**src/rtl/flag_cond_pkg.sv**
```systemverilog
// Shared types and constants for the flag/condition unit: condition codes,
// FSM states, ALU opcode constants, flag bit positions and the flag-update decode.
package flag_cond_pkg;

  typedef enum logic [3:0] {
    COND_ALWAYS = 4'h0,
    COND_EQ     = 4'h1,
    COND_NE     = 4'h2,
    COND_MI     = 4'h3,
    COND_PL     = 4'h4,
    COND_CS     = 4'h5,
    COND_CC     = 4'h6,
    COND_VS     = 4'h7,
    COND_VC     = 4'h8,
    COND_LT     = 4'h9,
    COND_GE     = 4'hA,
    COND_LE     = 4'hB,
    COND_GT     = 4'hC,
    COND_HI     = 4'hD,
    COND_LS     = 4'hE,
    COND_NEVER  = 4'hF
  } cond_t;

  typedef enum logic {
    IDLE = 1'b0,
    EVAL = 1'b1
  } state_t;

  localparam logic [4:0] OP_SHL   = 5'b01000;
  localparam logic [4:0] OP_SHR   = 5'b01001;
  localparam logic [4:0] OP_ZERO  = 5'b10000;
  localparam logic [4:0] OP_PASSB = 5'b10011;
  localparam logic [4:0] OP_ONE   = 5'b11111;

  // Flag register layout is {O,C,S,Z}.
  localparam int FLAG_O = 3;
  localparam int FLAG_C = 2;
  localparam int FLAG_S = 1;
  localparam int FLAG_Z = 0;

  // Returns a per-flag write mask in {O,C,S,Z} order for a completing opcode.
  function automatic logic [3:0] flag_update_mask(input logic [4:0] op);
    logic [3:0] mask;
    mask = 4'b0000;
    if (op[4:3] == 2'b00) begin
      mask = 4'b1111;
    end else if (op == OP_SHL || op == OP_SHR) begin
      mask = 4'b0111;
    end else if (op == OP_ZERO) begin
      mask = 4'b0001;
    end else if (op == OP_PASSB || op == OP_ONE) begin
      mask = 4'b0000;
    end else if (op[4]) begin
      mask = 4'b0011;
    end
    return mask;
  endfunction

endpackage

```
**src/rtl/flag_cond_unit_cond_eval.sv**
```systemverilog
// Combinational branch-condition evaluator: flags {O,C,S,Z} plus a condition
// code produce the taken decision.
module cond_eval
  import flag_cond_pkg::*;
(
  input  logic [3:0] flags_i,
  input  cond_t      cond_i,
  output logic       taken_o
);

  logic f_o, f_c, f_s, f_z;
  logic lt;

  assign f_o = flags_i[FLAG_O];
  assign f_c = flags_i[FLAG_C];
  assign f_s = flags_i[FLAG_S];
  assign f_z = flags_i[FLAG_Z];
  // Signed less-than: sign differs from overflow.
  assign lt  = f_s ^ f_o;

  always_comb begin
    taken_o = 1'b0;
    case (cond_i)
      COND_ALWAYS: taken_o = 1'b1;
      COND_EQ:     taken_o = f_z;
      COND_NE:     taken_o = !f_z;
      COND_MI:     taken_o = f_s;
      COND_PL:     taken_o = !f_s;
      COND_CS:     taken_o = f_c;
      COND_CC:     taken_o = !f_c;
      COND_VS:     taken_o = f_o;
      COND_VC:     taken_o = !f_o;
      COND_LT:     taken_o = lt;
      COND_GE:     taken_o = !lt;
      COND_LE:     taken_o = lt | f_z;
      COND_GT:     taken_o = !(lt | f_z);
      COND_HI:     taken_o = f_c & !f_z;
      COND_LS:     taken_o = !f_c | f_z;
      COND_NEVER:  taken_o = 1'b0;
      default:     taken_o = 1'b0;
    endcase
  end

endmodule

```
**src/rtl/flag_cond_unit.sv**
```systemverilog
// Architectural flag register with ALU-driven updates and a two-state branch
// condition evaluator. Optional flag shadow register under `FLAG_SHADOW_EN.
// Handshake: a request transfers on a cycle where BR_VALID && BR_READY are both
// high at the rising edge; the requester holds BR_VALID/BR_COND stable until then.
module flag_cond_unit
  import flag_cond_pkg::*;
(
  input  logic       clk,
  input  logic       reset,
  input  logic       ALU_VALID,
  input  logic [4:0] ALU_OP,
  input  logic       O,
  input  logic       C,
  input  logic       S,
  input  logic       Z,
  input  logic       BR_VALID,
  input  logic [3:0] BR_COND,
  output logic       BR_READY,
  output logic       BR_DONE,
  output logic       BR_TAKEN,
  output logic [3:0] FLAGS,
`ifdef FLAG_SHADOW_EN
  input  logic       FLAG_SAVE,
  input  logic       FLAG_RESTORE,
`endif
  output state_t     dbg_state_o
);

  state_t     state_q, state_d;
  cond_t      cond_q, cond_d;
  logic [3:0] flags_q, flags_d;
  logic [3:0] alu_flags;
  logic [3:0] upd_mask;
  logic       accept;
  logic       cond_taken;

`ifdef FLAG_SHADOW_EN
  logic [3:0] shadow_q, shadow_d;
`endif

  assign alu_flags = {O, C, S, Z};
  assign upd_mask  = flag_update_mask(ALU_OP);

  // Stalling on ALU_VALID keeps an accepted request from racing a flag write.
  assign BR_READY = (state_q == IDLE) && !ALU_VALID && !reset;
  assign accept   = BR_VALID && BR_READY;

  always_comb begin
    flags_d = flags_q;
    if (ALU_VALID) begin
      flags_d = (flags_q & ~upd_mask) | (alu_flags & upd_mask);
    end
`ifdef FLAG_SHADOW_EN
    shadow_d = shadow_q;
    if (FLAG_RESTORE) begin
      flags_d = shadow_q;
    end else if (FLAG_SAVE) begin
      shadow_d = flags_q;
    end
`endif
  end

  always_comb begin
    state_d = state_q;
    cond_d  = cond_q;
    case (state_q)
      IDLE: begin
        if (accept) begin
          state_d = EVAL;
          cond_d  = cond_t'(BR_COND);
        end
      end
      EVAL:    state_d = IDLE;
      default: state_d = IDLE;
    endcase
  end

  always_ff @(posedge clk) begin
    if (reset) begin
      state_q <= IDLE;
      cond_q  <= COND_ALWAYS;
      flags_q <= 4'b0000;
    end else begin
      state_q <= state_d;
      cond_q  <= cond_d;
      flags_q <= flags_d;
    end
  end

`ifdef FLAG_SHADOW_EN
  always_ff @(posedge clk) begin
    if (reset) begin
      shadow_q <= 4'b0000;
    end else begin
      shadow_q <= shadow_d;
    end
  end
`endif

  // Evaluates against the registered flags, so an ALU write in EVAL lands afterwards.
  cond_eval u_cond_eval (
    .flags_i (flags_q),
    .cond_i  (cond_q),
    .taken_o (cond_taken)
  );

  assign BR_DONE     = (state_q == EVAL) && !reset;
  assign BR_TAKEN    = BR_DONE && cond_taken;
  assign FLAGS       = flags_q;
  assign dbg_state_o = state_q;

endmodule

```
**config.mk**
```make
export PLATFORM = ihp-sg13g2
export DESIGN_NAME = flag_cond_unit
export DESIGN_NICKNAME = d
export VERILOG_FILES = /design/src/rtl/flag_cond_pkg.sv /design/src/rtl/flag_cond_unit_cond_eval.sv /design/src/rtl/flag_cond_unit.sv
export SDC_FILE = /design/constraint.sdc
export NUM_CORES = 1
export LEC_CHECK = 0
export ABC_AREA = 0
export BUFFER_PORTS_ARGS = -buffer_cell sg13g2_buf_2
export CAP_MARGIN = 15
export CORE_MARGIN = 25
export CORE_UTILIZATION = 28
export CTS_CLUSTER_DIAMETER = 50
export DETAILED_ROUTE_END_ITERATION = 7
export PLACE_DENSITY = 0.57
export SLEW_MARGIN = 20
export SYNTH_ARGS = -nofsm -noshare
export SYNTH_HDL_FRONTEND = slang
export SYNTH_SLANG_ARGS = --single-unit
```
**constraint.sdc**
```tcl
create_clock -name clk -period 1.1 [get_ports clk]
set_clock_uncertainty 0.15 [all_clocks]
set_input_delay 0.22 -clock clk [delete_from_list [all_inputs] [get_ports clk]]
set_output_delay 0.22 -clock clk [all_outputs]
set_load 0.01 [all_outputs]
```
==> results of run 1 <==
flip-flops by register name, summed over array words and instances, names as in the netlist:
signal	cells
dbg_state_o	1
FLAGS	4
cond_q	4
through the flow:
stage / util / hold slack, ns / power (mW)
final: 0.415 / 0.0916 / 0.749
after global routing: 0.415 / 0.0754 / 0.787
after CTS: 0.414 / 0.0849 / 0.753
after detailed placement: 0.403 / 0.239 / 0.616
after global placement: 0.403 / 0.228 / 0.613
after floorplan: - / 0.183 / 0.560
how the worst min path moves through the flow:
stage	startpoint	end	slack (ns)	depth (start not counted)
2_1_floorplan	BR_VALID	dbg_state_o	0.18	2
3_3_place_gp	dbg_state_o	dbg_state_o	0.23	3
3_5_place_dp	cond_q[2]	cond_q[2]	0.24	2
4_1_cts	BR_COND[3]	cond_q[3]	0.08	2
5_1_grt	BR_COND[0]	cond_q[0]	0.08	2
6_report	BR_COND[0]	cond_q[0]	0.09	2
kinds of logic after synthesis:
family / after synthesis
other: 1
AOI/OAI and AO/OA: 10
buffers and inverters: 6
and+or+nand+nor: 32
xor gates and xnor gates: 2
muxes: 12
DFF: 9
cell usage after synthesis (all sizes together):
master	n	area (um2)
mux4	1	38.1
nor3	5	52.6
nand2b	3	27.2
xor2	2	29.0
o21ai	7	63.5
nor2	2	14.5
inv	4	21.8
nor2b	12	109
mux2	11	203
buf	2	38.1
a221oi	1	14.5
nor4	2	21.8
a21oi	2	18.1
nand3	2	18.1
tiehi	1	7.26
nand2	5	39.9
and2	1	10.9
dfrbpq	9	441
critical path, delay by kind of cell (launching register included):
kind,cells,cell delay (ns)
flip-flops,1,0.21
multiplexers,2,0.38
AND/OR/NAND/NOR,3,0.25
buffers and inverters,1,0.09
layer usage:
layer | part of all wire | up-vias
Metal1 | - | 357
Metal2 | 0.62 | 255
Metal3 | 0.38 | 7
Metal4 | 0.0084 | 0
Metal5 | 0 | -
final cells by class:
type	instances	area [um2]
clock buffers	3	27.2
flip-flops and latches	9	448
multi-input cells	56	668
inverters	4	21.8
tie cells	9	65.3
fillers	263	2260
repair buffers	44	368
clock inverters	1	5.44
power by group through the flow:
stage	clock network (mW)	registers, mW	logic, mW
2_1_floorplan	0	0.480	0.0804
3_3_place_gp	0	0.477	0.136
3_5_place_dp	0	0.477	0.139
4_1_cts	0.141	0.470	0.142
5_1_grt	0.158	0.471	0.158
6_report	0.137	0.470	0.142
timing repair:
action	CTS	global route
pin swaps	1	1
endpoints found under the setup margin	1	2
hold buffers	0	0
setup buffers	1	0
gates resized for setup	3	2
==> impl_metrics.env, run 1 <==
export IMPL_outcome="complete, but fails checks"
export IMPL_violations="setup timing"
export IMPL_layout_drive_gt1_share=0.325
export IMPL_ir_drop_mv=2.36
export IMPL_critPathMaxFanout=4
export IMPL_grt_pass1_vias=672
export IMPL_max_clock_freq_mhz=688
export IMPL_nWellTaps=0
export IMPL_vias_per_cell=4.91
export IMPL_syn_area_per_cell_um2=16.2
export IMPL_drv_fanout=0
export IMPL_setup_ws_ns=-0.354
export IMPL_antenna_found_initial=0
export IMPL_cpPeakStageDelay_ns=0.21
export IMPL_seq_area_frac_synth=0.377
export IMPL_placedInstanceArea_um2=1550
export IMPL_wl_um=2740
export IMPL_dr_first_iter_drc_count=35
export IMPL_dp_worst_setup_slack_ns=-0.205
export IMPL_die_h_um=115
export IMPL_p_seq_frac=0.628
export IMPL_htree_levels=1
export IMPL_gp_congestion=0.461
export IMPL_reg2reg_from="dbg_state_o"
export IMPL_worstSetupEndpointType="output pin"
export IMPL_drv_slew=0
export IMPL_cts_tree="built"
export IMPL_power_frac_clock=0.183
export IMPL_start_util=0.303
export IMPL_final_common_cell="buf_2"
export IMPL_startpoint="FLAGS[2]"
export IMPL_antenna_diode_count=0
export IMPL_dr_pass1_iters=4
export IMPL_synth_comb_area_leader="simple AND/OR/NAND/NOR gates"
export IMPL_cts_buffers=3
export IMPL_die_w_um=115
export IMPL_clk_pin_slew_worst_paths_ns=0.06
export IMPL_numPortBuffers=24
export IMPL_synth_seq_cells=9
export IMPL_grt_setup_unrepaired="yes"
export IMPL_clk_latency_ns=0.16
export IMPL_wl_metal3_um=1030
export IMPL_synth_mux_area_frac=0.207
export IMPL_gr_usage_metal4=0
export IMPL_fin_setup_tns_ns=-0.354
export IMPL_row_count=16
export IMPL_p_int_mw=0.600
export IMPL_critPathSlowestCell="dfrbpq_2"
export IMPL_synth_xor_area_frac=0.0248
export IMPL_p_leak_nw=146
export IMPL_holdCritPathClass="in2reg"
export IMPL_arrival_ns=1.08
export IMPL_dp_hpwl_um=2340
export IMPL_grt_overflow=0
export IMPL_grt_use_total=0.0306
export IMPL_grt_pass1_wl_um=4230
export IMPL_layout_common_cells="30 x buf_2, 17 x buf_1, 10 x nor2b_1"
export IMPL_final_cells=126
export IMPL_crit_required_ns=0.73
export IMPL_synth_cell_type_count=22
export IMPL_dp_cells=121
export IMPL_grtUsagemetal3=0.0421
export IMPL_wl_metal4_um=23
export IMPL_routed_via_count=619
export IMPL_synth_compound_area_frac=0.0823
export IMPL_drc_errors=0
export IMPL_cellPowerDensity_nw_per_um2=467
export IMPL_post_drt_wl_per_cell_um=21.8
export IMPL_die_area_um2=13100
export IMPL_area_delta_synth_final_pct=37.3
export IMPL_yosys_area_share_simple=0.252
export IMPL_root_buffer="buf_2"
export IMPL_grt_util_metal2=0.0857
export IMPL_startpoint_type="flop"
export IMPL_clkSinkCount=9
export IMPL_min_period_over_period=1.32
export IMPL_finalHoldViolations=0
export IMPL_r2r_cells=3
export IMPL_tightest_slew_ns=0.152
export IMPL_clk_path_buf_depth=2
export IMPL_coreArea_um2=3860
export IMPL_worstPathCellList="nor2b_2 > mux2_2 > nand2b_1 > mux4_1 > nor2b_2 > buf_2"
export IMPL_pwr_share_comb=0.189
export IMPL_p_sw_frac=0.199
export IMPL_top_usage_layer="Metal2"
export IMPL_design_area_um2=1600
export IMPL_grt_max_degree=7
export IMPL_setup_reg_to_reg_worst_slack_ns=0.23
export IMPL_setup_viol=1
export IMPL_finalCriticalPeriod_ns=1.45
export IMPL_r2r_end="cond_q[1]"
export IMPL_crit_top_cell="nor2b_2"
export IMPL_crit_end="BR_TAKEN"
export IMPL_ant_nets=0
export IMPL_wl_metal2_um=1690
export IMPL_pin_count=25
export IMPL_synth_cell_area_um2=1170
export IMPL_netlist_instances=72
export IMPL_crit_type="reg2out"
export IMPL_drv_cap=0
export IMPL_nets=144
export IMPL_max_slew_margin_rel=0.939
export IMPL_yosys_warnings=1
export IMPL_p_switching_mw=0.149
Note: power is estimated with default switching activity, not from simulation.
==> run 2, diff against run 1 <==
--- a/config.mk
+++ b/config.mk
@@ -13,5 +13,5 @@
 export CTS_CLUSTER_DIAMETER = 50
 export DETAILED_ROUTE_END_ITERATION = 7
-export PLACE_DENSITY = 0.57
+export PLACE_DENSITY = 0.58
 export SLEW_MARGIN = 20
 export SYNTH_ARGS = -nofsm -noshare
--- a/constraint.sdc
+++ b/constraint.sdc
@@ -3,3 +3,3 @@
 set_input_delay 0.22 -clock clk [delete_from_list [all_inputs] [get_ports clk]]
 set_output_delay 0.22 -clock clk [all_outputs]
-set_load 0.01 [all_outputs]
+set_load 0.05 [all_outputs]
==> run 2 against run 1 <==
Compared with the run above: the flow still finishes with violations (setup timing); sequential power is 0.9% higher; via count is 2.4% higher; setup slack worse by 0.024 ns; sequential share of layout area is 0.099 points higher; total power is 1.7% higher; wire length is 0.66% lower; cell count is 1.6% lower; clock power is 5% lower; flip-flop and latch count stayed put; cell area is 0.45% higher; worst hold slack better by 0.0073 ns; first-iteration DRC count is 74% higher; critical path type unchanged.
==> impl_metrics.env, run 2 (synthesis results as in run 1) <==
export IMPL_grt_overflow=0
export IMPL_start_util=0.303
export IMPL_drv_fanout=0
export IMPL_final_cells=124
export IMPL_grt_setup_unrepaired="yes"
export IMPL_antenna_found_initial=0
export IMPL_outcome="complete, but fails checks"
export IMPL_tightest_slew_ns=0.129
export IMPL_die_area_um2=13100
export IMPL_area_delta_synth_final_pct=37.9
export IMPL_cpPeakStageDelay_ns=0.21
export IMPL_antenna_diode_count=0
export IMPL_cellPowerDensity_nw_per_um2=473
export IMPL_max_clock_freq_mhz=677
export IMPL_startpoint_type="flop"
export IMPL_ant_nets=0
export IMPL_drv_cap=0
export IMPL_ir_drop_mv=2.21
export IMPL_routed_via_count=634
export IMPL_holdCritPathClass="in2reg"
export IMPL_layout_drive_gt1_share=0.355
export IMPL_crit_type="reg2out"
export IMPL_final_common_cell="buf_2"
export IMPL_min_period_over_period=1.34
export IMPL_drc_errors=0
export IMPL_layout_common_cells="29 x buf_2, 15 x buf_1, 9 x tiehi, 9 x nor2b_1, 9 x mux2_1"
export IMPL_dr_pass1_iters=3
export IMPL_post_drt_wl_per_cell_um=22.0
export IMPL_clk_path_buf_depth=2
export IMPL_crit_buf_inv=1
export IMPL_cp_top_family="multiplexers"
export IMPL_grt_pass1_vias=625
export IMPL_vias_per_cell=5.11
export IMPL_cts_tree="built"
export IMPL_grt_pass1_wl_um=4090
export IMPL_coreArea_um2=3860
export IMPL_numPortBuffers=24
export IMPL_arrival_ns=1.11
export IMPL_total_power_mw=0.762
export IMPL_dr_first_iter_drc_count=61
export IMPL_cts_buffers=3
export IMPL_row_count=16
export IMPL_fin_setup_tns_ns=-0.378
export IMPL_clk_latency_ns=0.16
export IMPL_dp_hpwl_um=2220
export IMPL_cts_setup_buffers=0
export IMPL_worstSetupEndpointType="output pin"
export IMPL_clkSinkCount=9
export IMPL_gp_congestion=0.480
export IMPL_critPathSlowestCell="dfrbpq_2"
export IMPL_max_slew_margin_rel=0.949
export IMPL_worstPathCellList="nor2b_2 > mux2_2 > nand2b_1 > mux4_1 > nor2b_2 > buf_8"
export IMPL_clk_pin_slew_worst_paths_ns=0.06
export IMPL_violations="setup timing"
export IMPL_finalHoldViolations=0
export IMPL_pin_count=25
export IMPL_setup_ws_ns=-0.378
export IMPL_dp_cells=120
export IMPL_root_buffer="buf_2"
export IMPL_wl_um=2730
export IMPL_grt_use_total=0.0294
export IMPL_grt_max_degree=7
export IMPL_critPathMaxFanout=4
export IMPL_drv_slew=0
export IMPL_crit_top_cell="nor2b_2"
export IMPL_htree_levels=1
export IMPL_die_h_um=115
export IMPL_nWellTaps=0
export IMPL_setup_viol=1
export IMPL_p_leak_nw=147
export IMPL_nets=142
export IMPL_finalCriticalPeriod_ns=1.48
export IMPL_crit_required_ns=0.73
export IMPL_die_w_um=115
==> run 2: cell count changes in the layout (fill, tap and decap cells not counted), sizes merged <==
cell	previous run	this run
buf	47	45
==> run 2: per-stage QoR <==
stage	worst slack, ns	cell area, um2	utilization	hold WS [ns]
3_5_place_dp	-0.229	1560	0.403	0.230
2_1_floorplan	-0.311	1280	-	0.184
6_report	-0.378	1610	0.417	0.0989
4_1_cts	-0.387	1610	0.416	0.0888
5_1_grt	-0.446	1610	0.417	0.0819
3_3_place_gp	-0.224	1560	0.403	0.219
==> run 2: where the power goes <==
group | internal, mW | switching (mW) | total, mW
Sequential | 0.464 | 0.0100 | 0.474
Combinational | 0.0818 | 0.0772 | 0.159
Clock | 0.0569 | 0.0727 | 0.130
Total | 0.602 | 0.160 | 0.762
==> run 2: final timing paths <==
| kind | cells past startpoint | endpoint | from | slack, ns |
|---|---|---|---|---|
| worst max-delay path | 6 | BR_TAKEN | FLAGS[2] | -0.38 |
| worst min-delay path | 2 | cond_q[0] | BR_COND[0] | 0.1 |
| worst max register to register | 3 | cond_q[3] | dbg_state_o | 0.20 |
| worst min register to register | 3 | dbg_state_o | dbg_state_o | 0.24 |
==> run 2: worst register-to-register path, stage delays in order, from the launching register on <==
cell      delay [ns]
dfrbpq_2        0.20
nor3_2          0.12
nand2_2         0.14
mux2_1          0.17
==> run 2: layout make-up <==
class | instances | area (um2)
Fill cell | 251 | 2250
Timing Repair Buffer | 42 | 368
Multi-Input combinational cell | 56 | 671
Clock inverter | 1 | 5.44
Sequential cell | 9 | 452
Tie cell | 9 | 65.3
Inverter | 4 | 21.8
Clock buffer | 3 | 27.2
==> run 2: metal layers <==
| metal | GRT usage | vias to the layer above | wire, um | part of all wire |
|---|---|---|---|---|
| Metal5 | 0 | - | 0 | 0 |
| Metal4 | 0 | 0 | 101 | 0.037 |
| Metal3 | 0.0409 | 20 | 1030 | 0.38 |
| Metal2 | 0.0816 | 263 | 1590 | 0.58 |
| Metal1 | - | 351 | - | - |
==> run 2: what timing repair did <==
item,in CTS,in global routing
hold buffers,0,0
hold endpoints to repair,0,0
endpoints found under the setup margin,1,1
gates resized for setup,3,3
==> run 3, diff against run 2 <==
Settings changed: BUFFER_PORTS_ARGS -buffer_cell sg13g2_buf_2 to not set, DONT_BUFFER_PORTS set to 1, PLACE_DENSITY 0.58 to 0.5.
==> run 3 against run 2 <==
Compared with the run above: die area unchanged; the flow still finishes with violations (setup timing); clock power about the same; setup slack got worse by 0.016 ns; highest routed layer unchanged; sequential share of layout area increased by 2.8 points; critical path type unchanged.
==> impl_metrics.env, run 3 (synthesis results as in run 1) <==
export IMPL_crit_top_cell="nor2b_2"
export IMPL_dr_pass1_iters=4
export IMPL_gp_congestion=0.504
export IMPL_wl_metal2_um=1390
export IMPL_cellPowerDensity_nw_per_um2=505
export IMPL_grt_overflow=0
export IMPL_ir_drop_mv=1.96
export IMPL_post_drt_wl_per_cell_um=24.2
export IMPL_pwr_share_comb=0.179
export IMPL_drv_fanout=0
export IMPL_outcome="complete, but fails checks"
export IMPL_dp_hpwl_um=2160
export IMPL_nWellTaps=0
export IMPL_nets=123
export IMPL_clk_path_buf_depth=2
export IMPL_fin_util=0.378
export IMPL_finalCriticalPeriod_ns=1.49
export IMPL_dp_cells=100
export IMPL_start_util=0.303
export IMPL_startpoint="FLAGS[2]"
export IMPL_hp_start="BR_VALID"
export IMPL_cpPeakStageDelay_ns=0.21
export IMPL_placedInstanceArea_um2=1400
export IMPL_coreArea_um2=3860
export IMPL_r2r_cells=4
export IMPL_clk_latency_ns=0.16
export IMPL_layout_drive_gt1_share=0.219
export IMPL_fin_setup_tns_ns=-0.393
export IMPL_area_delta_synth_final_pct=24.8
export IMPL_cts_buffers=3
export IMPL_routed_via_count=586
export IMPL_p_seq_frac=0.642
export IMPL_grt_pass1_wl_um=3900
export IMPL_layout_common_cells="15 x buf_1, 9 x tiehi, 9 x nor2b_1, 9 x mux2_1, 8 x buf_2"
export IMPL_crit_end="BR_TAKEN"
export IMPL_design_area_um2=1460
export IMPL_worstSetupEndpointType="output pin"
export IMPL_die_h_um=115
export IMPL_dr_first_iter_drc_count=44
export IMPL_p_sw_frac=0.201
export IMPL_htree_levels=1
export IMPL_row_count=16
export IMPL_total_power_mw=0.737
export IMPL_power_frac_clock=0.179
export IMPL_setup_reg_to_reg_worst_slack_ns=0.15
export IMPL_final_cells=105
export IMPL_cts_setup_buffers=0
export IMPL_p_int_mw=0.588
export IMPL_vias_per_cell=5.58
export IMPL_startpoint_type="flop"
export IMPL_wl_metal4_um=94
export IMPL_cp_depth=6
export IMPL_clk_pin_slew_worst_paths_ns=0.06
export IMPL_ant_nets=0
export IMPL_grt_max_degree=8
export IMPL_max_slew_margin_rel=0.903
export IMPL_tightest_slew_ns=0.244
export IMPL_pin_count=25
export IMPL_die_w_um=115
export IMPL_crit_required_ns=0.73
export IMPL_critPathMaxFanout=4
export IMPL_p_leak_nw=157
export IMPL_arrival_ns=1.12
export IMPL_antenna_found_initial=0
export IMPL_wl_metal3_um=1060
export IMPL_critPathSlowestCell="dfrbpq_2"
export IMPL_p_switching_mw=0.148
export IMPL_cts_tree="built"
export IMPL_drv_slew=0
export IMPL_clkSinkCount=9
export IMPL_holdCritPathClass="in2reg"
export IMPL_r2r_end="FLAGS[1]"
export IMPL_cp_top_family="multiplexers"
export IMPL_die_area_um2=13100
export IMPL_setup_ws_ns=-0.393
export IMPL_min_period_over_period=1.36
export IMPL_grt_use_total=0.0290
export IMPL_numPortBuffers=0
export IMPL_antenna_diode_count=0
export IMPL_crit_buf_inv=1
export IMPL_root_buffer="buf_2"
export IMPL_worstPathCellList="nor2b_2 > mux2_2 > nand2b_1 > mux4_1 > nor2b_2 > buf_8"
export IMPL_grt_pass1_vias=594
export IMPL_reg2reg_from="FLAGS[1]"
export IMPL_violations="setup timing"
export IMPL_setup_viol=1
export IMPL_wl_um=2550
export IMPL_finalHoldViolations=0
export IMPL_top_layer="Metal4"
export IMPL_max_clock_freq_mhz=670
export IMPL_drc_errors=0
export IMPL_grt_setup_unrepaired="yes"
export IMPL_drv_cap=0
export IMPL_final_common_cell="buf_1"
export IMPL_crit_type="reg2out"
[run 3: layout make-up]
type,count,area (um2)
Clock buffer,3,27.2
Clock inverter,1,5.44
Fill cell,251,2400
Inverter,4,21.8
Multi-Input combinational cell,56,671
Sequential cell,9,450
Tie cell,9,65.3
Timing Repair Buffer,23,218
[run 3: timing repair]
item	in CTS	in global routing
setup endpoints to repair	2	5
hold buffers	1	0
resized for setup	1	4
hold endpoints to repair	4	0
[run 3: power by group through the flow]
stage / combinational [mW] / clock (mW) / sequential [mW]
finish: 0.132 / 0.132 / 0.473
global route: 0.145 / 0.159 / 0.473
CTS: 0.132 / 0.141 / 0.472
detailed placement: 0.128 / 0 / 0.480
global placement: 0.126 / 0 / 0.480
floorplan: 0.0913 / 0 / 0.494
[run 3: worst min-delay path by stage]
stage | endpoint | depth (start not counted)
2_1_floorplan | FLAGS[0] | 2
3_3_place_gp | FLAGS[1] | 1
3_5_place_dp | FLAGS[0] | 1
4_1_cts | cond_q[3] | 1
5_1_grt | cond_q[2] | 1
6_report | dbg_state_o | 2
[run 3: per-stage QoR]
stage	hold slack [ns]	worst slack [ns]
4_1_cts	0.0231	-0.409
6_report	0.0316	-0.393
3_5_place_dp	0.130	-0.213
3_3_place_gp	0.128	-0.186
2_1_floorplan	0.184	-0.311
5_1_grt	0.0148	-0.481
[run 3: metal layers]
metal,up-vias,GRT usage
Metal5,-,0
Metal4,0,0
Metal3,14,0.0404
Metal2,259,0.0805
Metal1,313,-
